**src/rtl/mc_pkg.sv**
```systemverilog
// ============================================================================
// Module      : mc_pkg
// Description : Shared types and constants for the multi-cycle RV32I control
//               unit: FSM states, instruction classes, opcodes, ALU op codes
//               and the opcode classifier.
// Revision    : 1.0 - initial release
// ============================================================================
`default_nettype none

package mc_pkg;

   // Controller state encoding
   typedef enum logic [2:0] {
      ST_IDLE   = 3'd0,
      ST_FETCH  = 3'd1,
      ST_DECODE = 3'd2,
      ST_EXEC   = 3'd3,
      ST_MEM    = 3'd4,
      ST_WB     = 3'd5,
      ST_FAULT  = 3'd6
   } state_t;

   // Instruction class latched in DECODE
   typedef enum logic [2:0] {
      CLS_R       = 3'd0,
      CLS_I       = 3'd1,
      CLS_LW      = 3'd2,
      CLS_SW      = 3'd3,
      CLS_BEQ     = 3'd4,
      CLS_ILLEGAL = 3'd5
   } iclass_t;

   // RV32I major opcodes handled by this controller
   localparam logic [6:0] OP_R   = 7'b0110011;
   localparam logic [6:0] OP_I   = 7'b0010011;
   localparam logic [6:0] OP_LW  = 7'b0000011;
   localparam logic [6:0] OP_SW  = 7'b0100011;
   localparam logic [6:0] OP_BEQ = 7'b1100011;

   // Encodings understood by the downstream ALU controller
   localparam logic [1:0] ALU_ADD   = 2'b00;
   localparam logic [1:0] ALU_SUB   = 2'b01;
   localparam logic [1:0] ALU_FUNCT = 2'b10;

   // Map a major opcode to its class; BEQ is only legal when branches are on
   function automatic iclass_t classify(input logic [6:0] op, input logic en_branch);
      iclass_t c;
      case (op)
         OP_R:    c = CLS_R;
         OP_I:    c = CLS_I;
         OP_LW:   c = CLS_LW;
         OP_SW:   c = CLS_SW;
         OP_BEQ:  c = en_branch ? CLS_BEQ : CLS_ILLEGAL;
         default: c = CLS_ILLEGAL;
      endcase
      return c;
   endfunction

endpackage

`default_nettype wire

```
**src/rtl/mc_wait_timer.sv**
```systemverilog
// ============================================================================
// Module      : mc_wait_timer
// Description : Counts memory wait cycles and flags the last cycle in which
//               a missing ready must turn into a fault. Disabled (expire tied
//               low) when TIMEOUT is 0.
// Revision    : 1.0 - initial release
// ============================================================================
`default_nettype none

module mc_wait_timer #(
   parameter int TIMEOUT = 16
) (
   input  logic clk,
   input  logic reset,
   input  logic clear,
   input  logic waiting,
   output logic expire
);

   generate
      if (TIMEOUT == 0) begin : g_disabled
         // Timer not present; keep the ports tied off quietly
         logic unused_inputs;
         assign unused_inputs = ^{clk, reset, clear, waiting};
         assign expire        = 1'b0;
      end else begin : g_enabled
         localparam int CW = $clog2(TIMEOUT + 1);
         logic [CW-1:0] count;

         // Wait counter: cleared between transfers, steps on each idle-ready cycle
         always_ff @(posedge clk or negedge reset) begin
            if (!reset) begin
               count <= '0;
            end else if (clear) begin
               count <= '0;
            end else if (waiting) begin
               count <= count + CW'(1);
            end
         end

         // Last allowed cycle still without ready; a ready here never expires
         assign expire = waiting && (count == CW'(TIMEOUT - 1));
      end
   endgenerate

endmodule

`default_nettype wire

```
**src/rtl/mc_controller.sv**
```systemverilog
// ============================================================================
// Module      : mc_controller
// Description : Multi-cycle RV32I control unit. FETCH/DECODE/EXEC/MEM/WB FSM
//               sharing one memory port through a req/ready handshake, with
//               memory timeout fault, optional BEQ and a retired-instruction
//               counter.
// Revision    : 1.0 - initial release
// ============================================================================
`default_nettype none

module mc_controller
   import mc_pkg::*;
#(
   parameter int CNT_W     = 32,
   parameter int TIMEOUT   = 16,
   parameter bit EN_BRANCH = 1'b1
) (
   input  logic             clk,
   input  logic             reset,
   input  logic [6:0]       opcode,
   input  logic             zero,
   input  logic             mem_ready,
   output logic             mem_req,
   output logic             mem_we,
   output logic             i_or_d,
   output logic             ir_write,
   output logic             pc_write,
   output logic             pc_src,
   output logic             alu_src,
   output logic [1:0]       alu_op,
   output logic             mem2reg,
   output logic             reg_write,
   output logic             fault,
   output logic [CNT_W-1:0] instret
);

   state_t  state;
   state_t  state_nxt;
   iclass_t cls;
   iclass_t decoded;
   logic    retire;
   logic    in_xfer;
   logic    waiting;
   logic    timer_clear;
   logic    expire;

   assign decoded = classify(opcode, EN_BRANCH);

   // Timer inputs come straight from the registered state so the timer never
   // sees the next-state logic. Any cycle outside a transfer, or a cycle that
   // completes one, leaves the counter at zero for the next FETCH/MEM entry.
   assign in_xfer     = (state == ST_FETCH) || (state == ST_MEM);
   assign waiting     = in_xfer && !mem_ready;
   assign timer_clear = !in_xfer || mem_ready;

   mc_wait_timer #(
      .TIMEOUT (TIMEOUT)
   ) u_wait_timer (
      .clk     (clk),
      .reset   (reset),
      .clear   (timer_clear),
      .waiting (waiting),
      .expire  (expire)
   );

   // State register; reset returns to IDLE immediately
   always_ff @(posedge clk or negedge reset) begin
      if (!reset) begin
         state <= ST_IDLE;
      end else begin
         state <= state_nxt;
      end
   end

   // Instruction class captured while the opcode is decoded
   always_ff @(posedge clk or negedge reset) begin
      if (!reset) begin
         cls <= CLS_R;
      end else if (state == ST_DECODE) begin
         cls <= decoded;
      end
   end

   // Retired-instruction counter, wraps naturally at 2^CNT_W
   always_ff @(posedge clk or negedge reset) begin
      if (!reset) begin
         instret <= '0;
      end else if (retire) begin
         instret <= instret + CNT_W'(1);
      end
   end

   // Next-state and strobe decode from registered state and latched class
   always_comb begin
      state_nxt = state;
      mem_req   = 1'b0;
      mem_we    = 1'b0;
      i_or_d    = 1'b0;
      ir_write  = 1'b0;
      pc_write  = 1'b0;
      pc_src    = 1'b0;
      alu_src   = 1'b0;
      alu_op    = ALU_ADD;
      mem2reg   = 1'b0;
      reg_write = 1'b0;
      fault     = 1'b0;
      retire    = 1'b0;

      case (state)
         ST_IDLE: begin
            state_nxt = ST_FETCH;
         end

         ST_FETCH: begin
            mem_req = 1'b1;
            if (mem_ready) begin
               ir_write  = 1'b1;
               pc_write  = 1'b1;
               state_nxt = ST_DECODE;
            end else if (expire) begin
               state_nxt = ST_FAULT;
            end
         end

         ST_DECODE: begin
            state_nxt = (decoded == CLS_ILLEGAL) ? ST_FAULT : ST_EXEC;
         end

         ST_EXEC: begin
            case (cls)
               CLS_R: begin
                  alu_op    = ALU_FUNCT;
                  state_nxt = ST_WB;
               end
               CLS_I: begin
                  alu_src   = 1'b1;
                  alu_op    = ALU_FUNCT;
                  state_nxt = ST_WB;
               end
               CLS_LW, CLS_SW: begin
                  alu_src   = 1'b1;
                  alu_op    = ALU_ADD;
                  state_nxt = ST_MEM;
               end
               CLS_BEQ: begin
                  alu_op    = ALU_SUB;
                  pc_src    = 1'b1;
                  pc_write  = zero;
                  retire    = 1'b1;
                  state_nxt = ST_FETCH;
               end
               default: begin
                  state_nxt = ST_FAULT;
               end
            endcase
         end

         ST_MEM: begin
            mem_req = 1'b1;
            i_or_d  = 1'b1;
            mem_we  = (cls == CLS_SW);
            if (mem_ready) begin
               if (cls == CLS_SW) begin
                  retire    = 1'b1;
                  state_nxt = ST_FETCH;
               end else begin
                  state_nxt = ST_WB;
               end
            end else if (expire) begin
               state_nxt = ST_FAULT;
            end
         end

         ST_WB: begin
            reg_write = 1'b1;
            mem2reg   = (cls == CLS_LW);
            retire    = 1'b1;
            state_nxt = ST_FETCH;
         end

         ST_FAULT: begin
            fault = 1'b1;
         end

         default: begin
            state_nxt = ST_IDLE;
         end
      endcase
   end

endmodule

`default_nettype wire

```
**config.mk**
```make
export PLATFORM = asap7
export DESIGN_NAME = mc_controller
export DESIGN_NICKNAME = d
export VERILOG_FILES = /design/src/rtl/mc_pkg.sv /design/src/rtl/mc_wait_timer.sv /design/src/rtl/mc_controller.sv
export SDC_FILE = /design/constraint.sdc
export NUM_CORES = 1
export LEC_CHECK = 0
export BUFFER_PORTS_ARGS = -buffer_cell BUFx2_ASAP7_75t_R
export CAP_MARGIN = 20
export CORE_UTILIZATION = 51
export CORNER = TC
export DETAILED_ROUTE_END_ITERATION = 12
export PLACE_DENSITY = 0.75
export SKIP_LAST_GASP = 1
export SLEW_MARGIN = 20
export SYNTH_ARGS = -nofsm -noshare
export SYNTH_HDL_FRONTEND = slang
export SYNTH_HIERARCHICAL = 1
export SYNTH_MINIMUM_KEEP_SIZE = 0
export SYNTH_SLANG_ARGS = --single-unit
export TNS_END_PERCENT = 5
```
**constraint.sdc**
```tcl
# times in ps, capacitances in fF
create_clock -name clk -period 390 [get_ports clk]
set_input_delay 58.5 -clock clk [delete_from_list [all_inputs] [get_ports clk]]
set_output_delay 58.5 -clock clk [all_outputs]
set_load 0.5 [all_outputs]
```
==> results_dict.tcl, run 1 <==
set metrics [dict create \
    run_status "finished clean" \
    tightest_slew_ps 193 \
    vias 2611 \
    regToRegStartpoint "state[0]" \
    antenna_cells 0 \
    clock-root-buffer "BUFx2" \
    async_flop_share_pct 100 \
    fin_skew_ps 6.19 \
    layout-drive-gt1-share_pct 33.1 \
    max_slew_margin_pct 39.6 \
    reg2reg_depth 12 \
    crit_type "flip-flop to flip-flop" \
    dp_hpwl_um 497 \
    setup_ws_ps 29.1 \
    synthDistinctLibCells 30 \
    routedWlPerCell_um 1.52 \
    worst_ep_required_time_ps 430 \
    min_period_over_period_pct 92.5 \
    hp-class "primary input to flip-flop" \
    die_w_um 10.5 \
    power_density_nw_per_um2 7760 \
    cts_buffers 5 \
    whs_endpoint "cls[1]" \
    min-delay-start "opcode[4]" \
    ir_drop_uv 1970 \
    row_count 31 \
    holdBufCountCts 0 \
    routed_wl_um 640 \
    path_clk_slew_ps 36 \
    drc 0 \
    maxCapViolations 0 \
    hold_viol_final 0 \
    setup_tns_ps 0 \
    cts_resized 0 \
    core_area_um2 71.0 \
    grt_usage_pct 7.34 \
    insertion_delay_ps 55 \
    ys_warn_count 33 \
    post-cts-setup-buffer-count 0 \
    start_util_pct 52.4 \
    p_leak_nw 35.1 \
    synth_cells 263 \
    avgSynthCellArea_um2 0.141 \
    overflow 0 \
    endpoint_kind "flip-flop" \
    instances_no_fill 421 \
    crit_fanout 9 \
    worstPathArrival_ps 401 \
    r2r_end "state[1]" \
    first_global_vias 2481 \
    grt_pass1_wl_um 1070 \
    synth.area.top_cells "DFFASRHQNx1 44%, XNOR2x2 9.9%, OR4x1 6.3%" \
    chipHeight_um 10.5 \
    final_net_count 369 \
    utilization_pct 63.8 \
    postSynth.topFlopCell "DFFASRHQNx1" \
    grt_max_degree 44 \
    ioPinCount 55 \
    max_freq_mhz 2770 \
    setup-violations-final 0 \
    h-tree-depth 2 \
    dr.pass1.iters 3 \
    dieArea_um2 111 \
    viasPerCell 6.20 \
    yosys.area.top_type "DFFASRHQNx1" \
    synth_seq_area_share_pct 43.9 \
    p_total_w 0.000351 \
    r2r_slack_ps 29 \
    rsz0062_at_grt "false" \
    syn_to_final_growth_pct 21.8 \
    drv_slew 0 \
    hold_depth 3 \
    dp_slack_ps 34.8 \
    port_buffers 54 \
    cp-start-kind "flip-flop" \
    period_needed_ps 361 \
    ant_nets 0 \
    clk_path_buf_depth 2 \
    cts_sinks 43 \
    dp.cells 413 \
    cts_tree "built" \
    drt_iter0_drc 48 \
    yosys.area.top_type_share_pct 43.9 \
    netlist_area_um2 37.2 \
    ys_seq_elements 43 \
    finalWeightedCongestion 0.539 \
]
## registers in the layout (all words and copies together) (netlist names)
signal / cells
instret: 32
u_wait_timer/g_enabled.count: 5
cls: 3
state: 3
## Yosys cell counts (all sizes together), types with 2 or more instances
cell type,instances
INV,50
NOR2,8
OR2,7
DFFASRHQN,43
BUF,14
AO21,9
OR5,12
OA211,2
AND4,3
TIEHI,2
OR3,18
OA21,4
NAND2,6
OR4,23
AND3,10
AND2,9
OAI21,5
XNOR2,30
## worst max-delay path: stages (launching register included)
cell and delay (ps):
DFFASRHQNx1 66, BUFx3 31, AND2x2 28, OAI21x1 12, OR2x2 27, INVx1 15
INVx2 14, OR5x1 61, NOR2x2 17, NOR2x1 14, AO21x1 23, AO221x1 30
INVx1 9
## final cells by class
cell class / instances / area (um^2)
Fill cell: 420 / 25.7
Clock buffer: 8 / 0.977
Inverter: 50 / 2.22
Timing Repair Buffer: 61 / 4.61
Tie cell: 43 / 1.88
Multi-Input combinational cell: 154 / 17.5
Tap cell: 62 / 1.81
Sequential cell: 43 / 16.3
## cells in the final DEF (no fill, tap or decap), types with 3 or more instances in the layout
master,count
OAI21x1,5
BUFx10,3
TIEHIx1,43
AND2x2,9
AND4x1,3
OR2x2,7
XNOR2x2,23
OR5x1,12
OA21x2,4
INVx1,48
OR4x1,23
BUFx2,59
NAND2x1,6
BUFx3,6
AND3x1,10
AO21x1,9
NOR2x1,6
DFFASRHQNx1,43
OR3x1,18
XNOR2x1,7
## through the flow
step	hold slack [ps]	instance area (um^2)
floorplan	37.3	38.9
global placement	65.2	44.3
detailed placement	66.4	44.3
CTS	22.8	45.2
global route	21.5	45.2
finish	23.3	45.2
## cell families after synthesis
family	count (synthesis)	synth area share, %
flip-flops	43	43.9
buffers and inverters	64	8.91
other	2	0.235
AND/OR/NAND/NOR	98	26.1
XOR/XNOR	30	13.2
AO/OA/AOI/OAI	26	7.65
## how the worst max path moves through the flow
stage	endpoint	cells after the start	startpoint	slack, ps
final	state[1]	12	state[0]	29
after detailed placement	state[0]	12	state[0]	35
after global placement	state[0]	12	state[0]	39
after floorplan	state[0]	13	state[2]	33
after CTS	state[1]	12	state[0]	29
after global routing	state[1]	12	state[0]	12
## report_power, final
group	total (W)	internal [W]	switching, W
registers	0.000121	0.000107	0.0000138
clock network	0.0000865	0.0000452	0.0000413
logic	0.000143	0.0000674	0.0000759
total	0.000351	0.000220	0.000131
## layer usage
metal | GRT usage, % | wire length, um | vias to the layer above
M2 | 16.2 | 237 | 1411
M5 | 2.98 | 36 | 0
M3 | 14.6 | 320 | 142
M4 | 2.28 | 46 | 45
M1 | - | - | 1013
M6 | 0 | 0 | 0
M7 | 0 | 0 | -
No activity file was read; power rests on OpenSTA's default activity.
==> run 2, diff against run 1 <==
--- a/config.mk
+++ b/config.mk
@@ -7,10 +7,11 @@
 export LEC_CHECK = 0
 export BUFFER_PORTS_ARGS = -buffer_cell BUFx2_ASAP7_75t_R
 export CAP_MARGIN = 20
-export CORE_UTILIZATION = 51
+export CORE_UTILIZATION = 56
 export CORNER = TC
 export DETAILED_ROUTE_END_ITERATION = 12
-export PLACE_DENSITY = 0.75
+export HOLD_SLACK_MARGIN = 5.0
+export PLACE_DENSITY = 0.81
 export SKIP_LAST_GASP = 1
 export SLEW_MARGIN = 20
 export SYNTH_ARGS = -nofsm -noshare
==> results_dict.tcl, run 2 (synthesized netlist as in run 1, its figures left out) <==
set metrics [dict create \
    fin_skew_ps 5.76 \
    max_slew_margin_pct 41.6 \
    cts_tree "built" \
    drt_iter0_drc 51 \
    dp_hpwl_um 486 \
    cpLargestDelayFamily "simple AND/OR/NAND/NOR gates" \
    die_w_um 10.1 \
    max_stage_delay_ps 70 \
    core_area_um2 63.4 \
    layout_commonest_cell "BUFx2" \
    critical_path.n_buffers_inverters 4 \
    largest_reg_flops 32 \
    insertion_delay_ps 55 \
    endpoint_kind "flip-flop" \
    routedWlPerCell_um 1.54 \
    post-cts-setup-buffer-count 0 \
    cts_sinks 43 \
    cp_slowest_cell "DFFASRHQNx1" \
    dr_wl_m3_um 321 \
    grt_max_degree 44 \
    dr.pass1.iters 3 \
    layout_common_cells "59 x BUFx2, 48 x INVx1, 43 x DFFASRHQNx1, 43 x TIEHIx1" \
    cts_resized 0 \
    worst_ep_required_time_ps 428 \
    tightest_slew_ps 187 \
    cts_buffers 5 \
    max_freq_mhz 2690 \
    hold_viol_final 0 \
    largestRegisters "instret: 32 flops, u_wait_timer/g_enabled.count: 5 flops" \
    syn_to_final_growth_pct 20.8 \
    p_leak_nw 34.7 \
    drv_slew 0 \
    ff_latch_area_um2 16.3 \
    clock-root-buffer "BUFx2" \
    drt-m2-wl_um 221 \
    grt_usage_pct 8.08 \
    power_density_nw_per_um2 7520 \
    rsz0062_at_grt "false" \
    final_net_count 368 \
    holdWs_ps 24.8 \
    period_needed_ps 371 \
    min_period_over_period_pct 95.2 \
    dieArea_um2 103 \
    finalWeightedCongestion 0.542 \
    ir_drop_uv 2840 \
    holdBufCountCts 0 \
    port_buffers 54 \
    layout-drive-gt1-share_pct 33.0 \
    viasPerCell 6.34 \
    worstPathArrival_ps 409 \
    cp-start-kind "flip-flop" \
    maxCapViolations 0 \
    row_count 29 \
    overflow 0 \
    antenna_cells 0 \
    setup_tns_ps 0 \
    cp_common_cell "INVx1" \
    crit_fanout 9 \
    crit_type "flip-flop to flip-flop" \
    ioPinCount 55 \
    chipHeight_um 10.1 \
    routed_wl_um 639 \
    start_util_pct 58.6 \
    grt_pass1_wl_um 1090 \
    dr_wl_m4_um 62 \
    run_status "finished clean" \
    multiInputGateArea_um2 17.5 \
    crit_chain "BUFx3 -> AND2x2 -> OAI21x1 -> OR2x2 -> INVx1 -> INVx2 -> OR5x1 -> NOR2x2 -> NOR2x1 -> AO21x1 -> AO221x1 -> INVx1" \
    ant_nets 0 \
    hp-class "primary input to flip-flop" \
    first_global_vias 2504 \
    vias 2637 \
    h-tree-depth 2 \
    setup-violations-final 0 \
    regMostFlops "instret" \
    path_clk_slew_ps 40 \
    nFillCells 383 \
    drc 0 \
    clk_path_buf_depth 2 \
]
-- run 2: changes by cell type in the layout (fill, tap and decap cells not counted), sizes merged --
cell / before / now
INV: 50 / 51
BUF: 69 / 67
-- run 2: cell type report --
class	instances	share of cell area, %
clock buffers	7	1.66
inverters	50	4.94
repair buffers	60	10.1
flip-flops and latches	43	36.3
tie cells	43	4.19
clock inverters	1	0.162
multi-input cells	154	38.9
well taps	58	3.77
-- run 2: per-layer routing --
layer / track usage, % / vias to the layer above / part of all wire (%)
M5: 3.42 / 0 / 5.2
M3: 16.4 / 152 / 50
M7: 0 / - / 0
M6: 0 / 0 / 0
M2: 17.3 / 1434 / 35
M4: 2.55 / 38 / 9.7
M1: - / 1013 / -
-- run 2: report_power, final --
group,internal (W),switching [W],total (W)
Sequential,0.000107,0.0000184,0.000126
Clock,0.0000334,0.0000420,0.0000755
Combinational,0.0000658,0.0000704,0.000136
Total,0.000206,0.000131,0.000337
-- run 2: final timing paths --
| path | end | depth (start not counted) | start | slack (ps) |
|---|---|---|---|---|
| max | state[1] | 12 | state[0] | 19 |
| min | cls[1] | 3 | opcode[4] | 25 |
| min reg2reg | instret[31] | 2 | instret[31] | 65 |
| max reg2reg | state[1] | 12 | state[0] | 19 |
| min in group asynchronous | cls[0] | 1 | reset | 35 |
| max in group asynchronous | instret[5] | 1 | reset | 317 |
-- run 2: worst reg2reg max path, stage delays in order, from the launching register on --
cell and delay (ps):
DFFASRHQNx1 70, BUFx3 32, AND2x2 27, OAI21x1 12
OR2x2 29, INVx1 15, INVx2 14, OR5x1 61
NOR2x2 18, NOR2x1 14, AO21x1 23, AO221x1 31
INVx1 9
-- run 2: stage by stage --
| stage | setup slack [ps] | util, % | cells | total power [W] | instance area, um^2 |
|---|---|---|---|---|---|
| 2_1_floorplan | 32.6 | - | 304 | 0.000238 | 38.9 |
| 3_3_place_gp | 35.3 | 69.5 | 408 | 0.000264 | 44.1 |
| 3_5_place_dp | 30.1 | 69.5 | 408 | 0.000265 | 44.1 |
| 4_1_cts | 20.1 | 70.8 | 416 | 0.000339 | 44.9 |
| 5_1_grt | 10.2 | 70.8 | 416 | 0.000351 | 44.9 |
| 6_report | 18.9 | 70.8 | 416 | 0.000337 | 44.9 |
==> run 3, diff against run 2 <==
--- a/config.mk
+++ b/config.mk
@@ -7,10 +7,12 @@
 export LEC_CHECK = 0
 export BUFFER_PORTS_ARGS = -buffer_cell BUFx2_ASAP7_75t_R
 export CAP_MARGIN = 20
+export CORE_ASPECT_RATIO = 1.75
 export CORE_UTILIZATION = 56
 export CORNER = TC
 export DETAILED_ROUTE_END_ITERATION = 12
 export HOLD_SLACK_MARGIN = 5.0
+export MAX_ROUTING_LAYER = M5
 export PLACE_DENSITY = 0.81
 export SKIP_LAST_GASP = 1
 export SLEW_MARGIN = 20
==> results_dict.tcl, run 3 (synthesized netlist as in run 1, its figures left out) <==
set metrics [dict create \
    layout-drive-gt1-share_pct 32.6 \
    clk_path_buf_depth 2 \
    regMostFlops "instret" \
    first_global_vias 2566 \
    largestRegisters "instret: 32 flops, u_wait_timer/g_enabled.count: 5 flops" \
    max_slew_margin_pct 40.1 \
    holdBufCountCts 0 \
    grt_use_m2_pct 14.5 \
    rsz0062_at_grt "false" \
    port_buffers 54 \
    run_status "finished clean" \
    fin_skew_ps 4.47 \
    cp_slowest_cell "DFFASRHQNx1" \
    crit_chain "INVx1 -> AND2x2 -> OAI21x1 -> OR2x2 -> INVx1 -> INVx2 -> OR5x1 -> NOR2x2 -> NOR2x1 -> AO21x1 -> AO221x1 -> INVx1" \
    grt_max_degree 44 \
    hold_viol_final 0 \
    worstPathArrival_ps 407 \
    grt_usage_pct 11.0 \
    clock-root-buffer "BUFx2" \
    start_util_pct 57.8 \
    endpoint_kind "flip-flop" \
    cp_common_cell "INVx1" \
    cts_buffers 5 \
    routed_wl_um 684 \
    layout_commonest_cell "BUFx2" \
    ir_drop_uv 1820 \
    post-cts-setup-buffer-count 0 \
    h-tree-depth 2 \
    overflow 0 \
    drt_iter0_drc 49 \
    final_net_count 368 \
    path_clk_slew_ps 35 \
    cts_sinks 43 \
    die_w_um 8.16 \
    min_period_over_period_pct 94.3 \
    insertion_delay_ps 54 \
    largest_reg_flops 32 \
    grt_use_m4_pct 2.89 \
    use_m3_pct 19.7 \
    tightest_slew_ps 192 \
    maxCapViolations 0 \
    cts_resized 0 \
    worst_ep_required_time_ps 429 \
    dieArea_um2 104 \
    p_total_w 0.000317 \
    cp-start-kind "flip-flop" \
    cts_tree "built" \
    max_stage_delay_ps 71 \
    ioPinCount 55 \
    dp_hpwl_um 540 \
    setup_tns_ps 0 \
    crit_fanout 4 \
    vias 2624 \
    p_leak_nw 34.3 \
    max_freq_mhz 2720 \
    period_needed_ps 368 \
    setup-violations-final 0 \
    row_count 39 \
    antenna_cells 0 \
    hp-class "primary input to flip-flop" \
    busiest_layer "M3" \
    grt_pass1_wl_um 1120 \
    core_area_um2 64.3 \
    drc 0 \
    ant_nets 0 \
    layout_common_cells "60 x BUFx2, 48 x INVx1, 43 x DFFASRHQNx1, 43 x TIEHIx1" \
    viasPerCell 6.05 \
    finalWeightedCongestion 0.609 \
    power_density_nw_per_um2 7030 \
    syn_to_final_growth_pct 21.3 \
    crit_type "flip-flop to flip-flop" \
    chipHeight_um 12.8 \
    drv_slew 0 \
    routedWlPerCell_um 1.58 \
    dr.pass1.iters 2 \
]
==> run 3: cell types whose count changed in the layout (fill, tap and decap cells not counted) <==
cell,delta
INVx3,-1
BUFx10,-1
BUFx2,+1
BUFx8,-1
==> run 3: where the power goes <==
| group | switching (W) | internal (W) |
|---|---|---|
| Sequential | 0.0000207 | 0.000107 |
| Combinational | 0.0000707 | 0.0000644 |
| Clock | 0.0000381 | 0.0000157 |
==> run 3: cell type report <==
type | count | area, um^2
fillers | 373 | 19.2
multi-input cells | 154 | 17.5
flip-flops and latches | 43 | 16.3
repair buffers | 60 | 4.52
well taps | 78 | 2.27
inverters | 50 | 2.22
tie cells | 43 | 1.88
clock buffers | 6 | 0.437
==> run 3: metrics by stage <==
stage                     hold slack (ps)  setup WS, ps  instance area, um^2  utilization (%)  cells
final                                25.6          22.2                 45.1             70.2    434
after global routing                 21.6          10.3                 45.1             70.2    434
after CTS                            23.3          23.1                 45.1             70.2    434
after detailed placement             66.1          30.0                 44.6             69.5    428
after global placement               65.6          36.0                 44.6             69.5    428
after floorplan                      37.3          32.6                 38.9                -    304
==> run 3: worst max-delay path: cells and delay by family, from the launching register on <==
kind	cells	cell delay [ps]
buffers and inverters	4	63
AND/OR/NAND/NOR	5	152
flip-flops	1	71
AO/OA/AOI/OAI	3	65
==> run 3: layer usage <==
layer | up-vias | wire length, um
M4 | 37 | 47
M6 | 0 | 0
M1 | 1012 | -
M3 | 134 | 396
M2 | 1441 | 211
M5 | 0 | 27
M7 | - | 0
==> run 3: path summary, 6_finish.rpt <==
| kind | slack (ps) | cells past startpoint | endpoint | start |
|---|---|---|---|---|
| worst max register to register | 22 | 12 | state[1] | state[0] |
| worst min-delay path | 26 | 3 | cls[1] | opcode[4] |
| worst max-delay path | 22 | 12 | state[1] | state[0] |
| max in group asynchronous | 313 | 1 | instret[26] | reset |
| worst min register to register | 64 | 2 | instret[31] | instret[31] |
| min in group asynchronous | 31 | 1 | instret[27] | reset |
